===== config.mk =====
export PLATFORM = asap7
export DESIGN_NAME = cci_wordline_stream
export DESIGN_NICKNAME = d
export VERILOG_FILES = /design/src/rtl/cci_wordline_stream.sv
export SDC_FILE = /design/constraint.sdc
export NUM_CORES = 2
export LEC_CHECK = 0
export BUFFER_PORTS_ARGS = -buffer_cell BUFx2_ASAP7_75t_R
export CAP_MARGIN = 20
export CORE_ASPECT_RATIO = 0.9
export CORE_MARGIN = 1.2
export CORE_UTILIZATION = 55
export CORNER = BC
export CTS_CLUSTER_DIAMETER = 40
export DETAILED_ROUTE_END_ITERATION = 6
export PLACE_DENSITY = 0.78
export SETUP_SLACK_MARGIN = 15.0
export SYNTH_ARGS = -nofsm -noshare
export SYNTH_HDL_FRONTEND = slang
export SYNTH_SLANG_ARGS = --single-unit

===== constraint.sdc =====
# times in ps, capacitances in fF
create_clock -name clk -period 1190 [get_ports clk]
set_input_delay 59.5 -clock clk [delete_from_list [all_inputs] [get_ports clk]]
set_output_delay 59.5 -clock clk [all_outputs]
set_load 1 [all_outputs]

===== src/rtl/cci_wordline_stream.sv =====
// cci_wordline_stream: buffers a victim and an aggressor word line and
// streams the victim out with vertical/diagonal coupling added.
module cci_wordline_stream #(
  parameter int N_CELLS   = 16,
  parameter int VTH_W     = 16,
  parameter int DATA_W    = 32,
  parameter int FRAC      = 12,
  parameter int GAMMA_Y   = 262,
  parameter int GAMMA_XY  = 20,
  parameter int ERASE_REF = 1100
) (
  input  logic              clk,
  input  logic              reset,
  input  logic              cci_enable,
  input  logic              flush,
  input  logic              in_valid,
  output logic              in_ready,
  input  logic [DATA_W-1:0] in_data,
  output logic              out_valid,
  input  logic              out_ready,
  output logic [DATA_W-1:0] out_data,
  output logic              out_last,
  output logic              busy,
  output logic [15:0]       wl_count
);

  localparam int IDX_W = (N_CELLS > 1) ? $clog2(N_CELLS) : 1;
  localparam int TAG_W = DATA_W - VTH_W;
  localparam int ACC_W = VTH_W + FRAC + 2;
  localparam int DLT_W = ACC_W - FRAC;
  localparam int SUM_W = DLT_W + 1;
  localparam logic [IDX_W-1:0] LAST_IDX = IDX_W'(N_CELLS - 1);

  typedef enum logic [1:0] {
    FILL_FIRST,
    FILL_AGG,
    DRAIN,
    DRAIN_FLUSH
  } state_t;

  state_t            state;
  logic [IDX_W-1:0]  idx;
  logic              vsel;
  logic [DATA_W-1:0] mem [2][N_CELLS];

  logic              wr_en;
  logic              wr_buf;
  logic              at_last;
  logic [IDX_W-1:0]  idx_m;
  logic [IDX_W-1:0]  idx_p;
  logic [DATA_W-1:0] vic_word;
  logic [VTH_W-1:0]  dv_c;
  logic [VTH_W-1:0]  dv_l;
  logic [VTH_W-1:0]  dv_r;
  logic [ACC_W-1:0]  acc;
  logic [DLT_W-1:0]  delta;
  logic [SUM_W-1:0]  sum;
  logic [VTH_W-1:0]  vth_out;
  logic [DATA_W-1:0] out_next;
  logic              apply;

  // Aggressor Vth excess above the erased reference, clamped at zero.
  function automatic logic [VTH_W-1:0] excess(input logic [VTH_W-1:0] v);
    logic [VTH_W-1:0] r;
    r = '0;
    if (v > VTH_W'(ERASE_REF))
      r = v - VTH_W'(ERASE_REF);
    return r;
  endfunction

  // Flush wins over an incoming cell while the aggressor is filling.
  always_comb begin
    in_ready = (state == FILL_FIRST) ||
               ((state == FILL_AGG) && !flush);
    wr_en    = in_valid && in_ready;
    wr_buf   = (state == FILL_FIRST) ? vsel : ~vsel;
    at_last  = (idx == LAST_IDX);
    busy     = (state != FILL_FIRST) || (idx != '0);
  end

  // Coupling for the victim cell at idx from its aggressor neighbours.
  always_comb begin
    idx_m    = idx - IDX_W'(1);
    idx_p    = idx + IDX_W'(1);
    vic_word = mem[vsel][idx];
    dv_c     = excess(mem[~vsel][idx][DATA_W-1 -: VTH_W]);
    dv_l     = '0;
    dv_r     = '0;
    if (idx != '0)
      dv_l = excess(mem[~vsel][idx_m][DATA_W-1 -: VTH_W]);
    if (!at_last)
      dv_r = excess(mem[~vsel][idx_p][DATA_W-1 -: VTH_W]);
    acc = ACC_W'(GAMMA_Y) * ACC_W'(dv_c) +
          ACC_W'(GAMMA_XY) * (ACC_W'(dv_l) + ACC_W'(dv_r));
    apply = cci_enable && (state == DRAIN);
    delta = apply ? DLT_W'(acc >> FRAC) : '0;
    sum   = SUM_W'(vic_word[DATA_W-1 -: VTH_W]) + SUM_W'(delta);
    if (sum > SUM_W'({VTH_W{1'b1}}))
      vth_out = '1;
    else
      vth_out = sum[VTH_W-1:0];
    out_next = {vth_out, vic_word[TAG_W-1:0]};
  end

  // Cell storage; the two halves swap roles instead of copying.
  always_ff @(posedge clk) begin
    if (wr_en)
      mem[wr_buf][idx] <= in_data;
  end

  // Fill / drain sequencer with registered stream outputs.
  always_ff @(posedge clk) begin
    if (reset) begin
      state     <= FILL_FIRST;
      idx       <= '0;
      vsel      <= 1'b0;
      out_valid <= 1'b0;
      out_data  <= '0;
      out_last  <= 1'b0;
      wl_count  <= '0;
    end else begin
      unique case (state)
        FILL_FIRST: begin
          if (wr_en) begin
            if (at_last) begin
              idx   <= '0;
              state <= FILL_AGG;
            end else begin
              idx <= idx + IDX_W'(1);
            end
          end
        end
        FILL_AGG: begin
          if (flush) begin
            idx   <= '0;
            state <= DRAIN_FLUSH;
          end else if (wr_en) begin
            if (at_last) begin
              idx   <= '0;
              state <= DRAIN;
            end else begin
              idx <= idx + IDX_W'(1);
            end
          end
        end
        DRAIN, DRAIN_FLUSH: begin
          if (out_valid && out_ready && out_last) begin
            out_valid <= 1'b0;
            out_last  <= 1'b0;
            wl_count  <= wl_count + 16'd1;
            idx       <= '0;
            if (state == DRAIN) begin
              vsel  <= ~vsel;
              state <= FILL_AGG;
            end else begin
              state <= FILL_FIRST;
            end
          end else if (!out_valid || out_ready) begin
            out_valid <= 1'b1;
            out_data  <= out_next;
            out_last  <= at_last;
            idx       <= at_last ? '0 : idx + IDX_W'(1);
          end
        end
        default: state <= FILL_FIRST;
      endcase
    end
  end

endmodule


==> results.ini <==
[status]
outcome = finished with violations
violations = slew limit

[timing]
max_slew_margin = -0.259
report.final.slew_viol_count = 59
worstMarginPinSlew_ps = 403
finalCritPeriodShare = 0.976
setup_viol = 0
finalHoldViolations = 0
period_minus_slack_ps = 1161
fmax_mhz = 861
rsz0062_at_grt = no
fin_tns_setup_ps = 0
fin_skew_ps = 9.76

[cells_and_area]
drive_gt1_frac = 0.256
diodes = 0
final_common_cell = AO21x1
utilization = 0.556
final_cell_mix = 1368 x AO21x1, 1139 x NOR2x1, 1078 x DFFHQNx1, 856 x OA211x2, 844 x NAND2x1
nNetsFinal = 8397
area_growth_pct = 0.278

[placement]
place_hpwl_mm = 18.8
io_buffers = 89
gp_congestion = 0.652

[logic_synthesis]
synth_seq_cells = 1082
syn_inst = 8844
syn_area_per_cell_um2 = 0.118
synthSimpleGateAreaFrac = 0.263
syn-cell-area_um2 = 1040
yosysSeqAreaShare = 0.303
synth_flop_cell = DFFHQNx1
synth_comb_area_leader = compound AO/OA/AOI/OAI gates
netlist.area_leader.share = 0.303
syn-num-nets = 8895
synth_largest_area_cell = DFFHQNx1
synth-async-reset-ratio = 0
yosys.area_share.adder = 0.00733
ys_top_cells_by_area = DFFHQNx1 30%, AO21x1 11%, OA211x2 9.6%
yosys.cell_types.count = 53
yosys.area_share.xor_xnor = 0.0309
synth_compound_area_frac = 0.305
yosysWarnings = 1

[worst_hold_path]
hold_depth = 2
min_path_type = input pin to register
min_from = reset
min_to = idx[1]

[cts]
cts_tree = done
clk_pin_slew_ps = 23
cts_buffers = 53
cts_sinks = 1082
cts_root_buffer = BUFx16f
htreeDepth = 2
hold_buffers = 0
clock_path_buffers = 3
clkLatencyLatePin_ps = 83

[floorplanning]
die_w_um = 48.3
dieHeight_um = 43.7
row_count = 152
ios = 90
initial_core_util = 0.554
die_area_um2 = 2110
core_um2 = 1880

[setup_path]
path_common_cell = OR4x1
cpPeakStageDelay_ps = 75
r2r_setup_slack_ps = 29
arrival_ps = 1234
crit_type = register to register
rr_startpoint = idx[0]
regToRegEndpoint = out_data[22]
critical-path-slowest-cell = DFFHQNx3
start_kind = register
crit_fanout = 86
r2r.worst_path.cells = 37
cp.required_ps = 1263
worst_setup_path_end_kind = register

[detailed_routing]
drcViolationCount = 0
finalWirelength_mm = 29.1
avgRoutedWirePerCell_um = 3.32
initialDrtViolationCount = 2921
viasPerCell = 9.30
num_vias = 81600
dr.pass1.iters = 5
ant_nets = 0

[power_and_ir_drop]
ir_worst_vdd_mv = 11.1
power.density_nw_per_um2 = 7250
power_leakage_nw = 725

[global_route]
grt_max_degree = 123
grtUsageTotal = 0.158
grt_pass1_vias = 68700
overflow = 0
grt_pass1_wl_mm = 41.5

[job]
cap_violations = 0

[cells in the mapped netlist, types with 8 or more instances]
library cell / number
AND2x2: 232
OA22x2: 37
OA222x2: 35
AOI221x1: 24
MAJx2: 38
AO211x2: 22
AO221x1: 54
BUFx6f: 25
OAI21x1: 63
BUFx3: 50
AO31x2: 16
NOR3x1: 47
OA33x2: 15
AO222x2: 13
AOI22x1: 19
AO33x2: 51
OA211x2: 856
OAI22x1: 12
OR2x2: 65
BUFx2: 698
OR5x1: 10
NAND2x1: 846
OR4x1: 70
AOI21x1: 74
AND3x1: 136
AO32x1: 25
AOI211x1: 52
XOR2x2: 40
AO21x1: 1368
OR3x1: 417
INVx1: 735
DFFHQNx1: 1082
AND4x1: 56
FAx1: 13
NOR2x1: 1140
OA21x2: 161
BUFx4f: 13
NAND3x1: 16
OA31x2: 12
XNOR2x2: 154
AND5x1: 8
[flip-flops by register name (all words and copies together) (netlist names), named ones only]
signal	flops
idx	4
wl_count	16
out_valid	1
out_last	1
out_data	32
mem	1024
vsel	1
state	2
[report_power, final]
part	internal, mW	leakage (nW)	total, mW	switching, mW
Combinational	2.22	553	4.64	2.42
Clock	0.710	30.2	1.23	0.523
Sequential	1.57	142	1.70	0.130
[worst max path at each step]
stage	to	slack, ps	from
2_1_floorplan	out_data[21]	86	vsel
3_3_place_gp	out_data[22]	49	vsel
3_5_place_dp	out_data[22]	48	vsel
4_1_cts	out_data[22]	54	vsel
5_1_grt	out_data[25]	18	vsel
6_report	out_data[22]	29	idx[0]
[critical path, delay by kind of cell, from the launching register on]
kind            cells  cell delay, ps
compound gates     14             390
xor+xnor            3             102
fa+ha+maj           4              86
buf+inv             5              84
flops               1              75
simple gates       11             317
[final cells by class]
type | count | area, um2
fillers | 9262 | 836
multi-input cells | 6226 | 633
flip-flops and latches | 1082 | 316
inverters | 743 | 32.7
clock buffers | 82 | 27.8
repair buffers | 240 | 21.9
well taps | 381 | 11.1
clock inverters | 17 | 3.32
[kinds of logic after synthesis]
logic type / after synthesis
AOI/OAI and AO/OA: 2923
xor gates and xnor gates: 200
adders and majority gates: 51
buffers and inverters: 1536
DFF: 1082
and+or+nand+nor: 3052
[metal layers]
metal / share of wire / up-vias / track usage / wire length (um)
M6: 0.0018 / 3 / 0.00108 / 52
M1: - / 29500 / - / -
M5: 0.039 / 46 / 0.0384 / 1150
M2: 0.31 / 43800 / 0.358 / 9170
M7: 0.00010 / - / 0.000105 / 3
M4: 0.17 / 769 / 0.0555 / 5000
M3: 0.47 / 7489 / 0.318 / 13800
[what timing repair did]
item | in CTS | in global routing
setup buffers | 0 | 10
resized for setup | 0 | 3
endpoints found under the setup margin | 0 | 15
[metrics by stage]
step | power [mW] | hold slack [ps] | area (um2) | std cells | setup WS, ps
floorplan | 5.93 | 40.7 | 1040 | 8844 | 85.6
CTS | 7.52 | 0.429 | 1040 | 8761 | 53.7
detailed placement | 6.32 | 43.4 | 1010 | 8662 | 47.8
global placement | 6.27 | 43.0 | 1010 | 8662 | 49.3
global route | 7.76 | 5.16 | 1050 | 8771 | 17.6
finish | 7.58 | 8.75 | 1050 | 8771 | 29.2
Note: power is estimated with default switching activity, not from simulation.
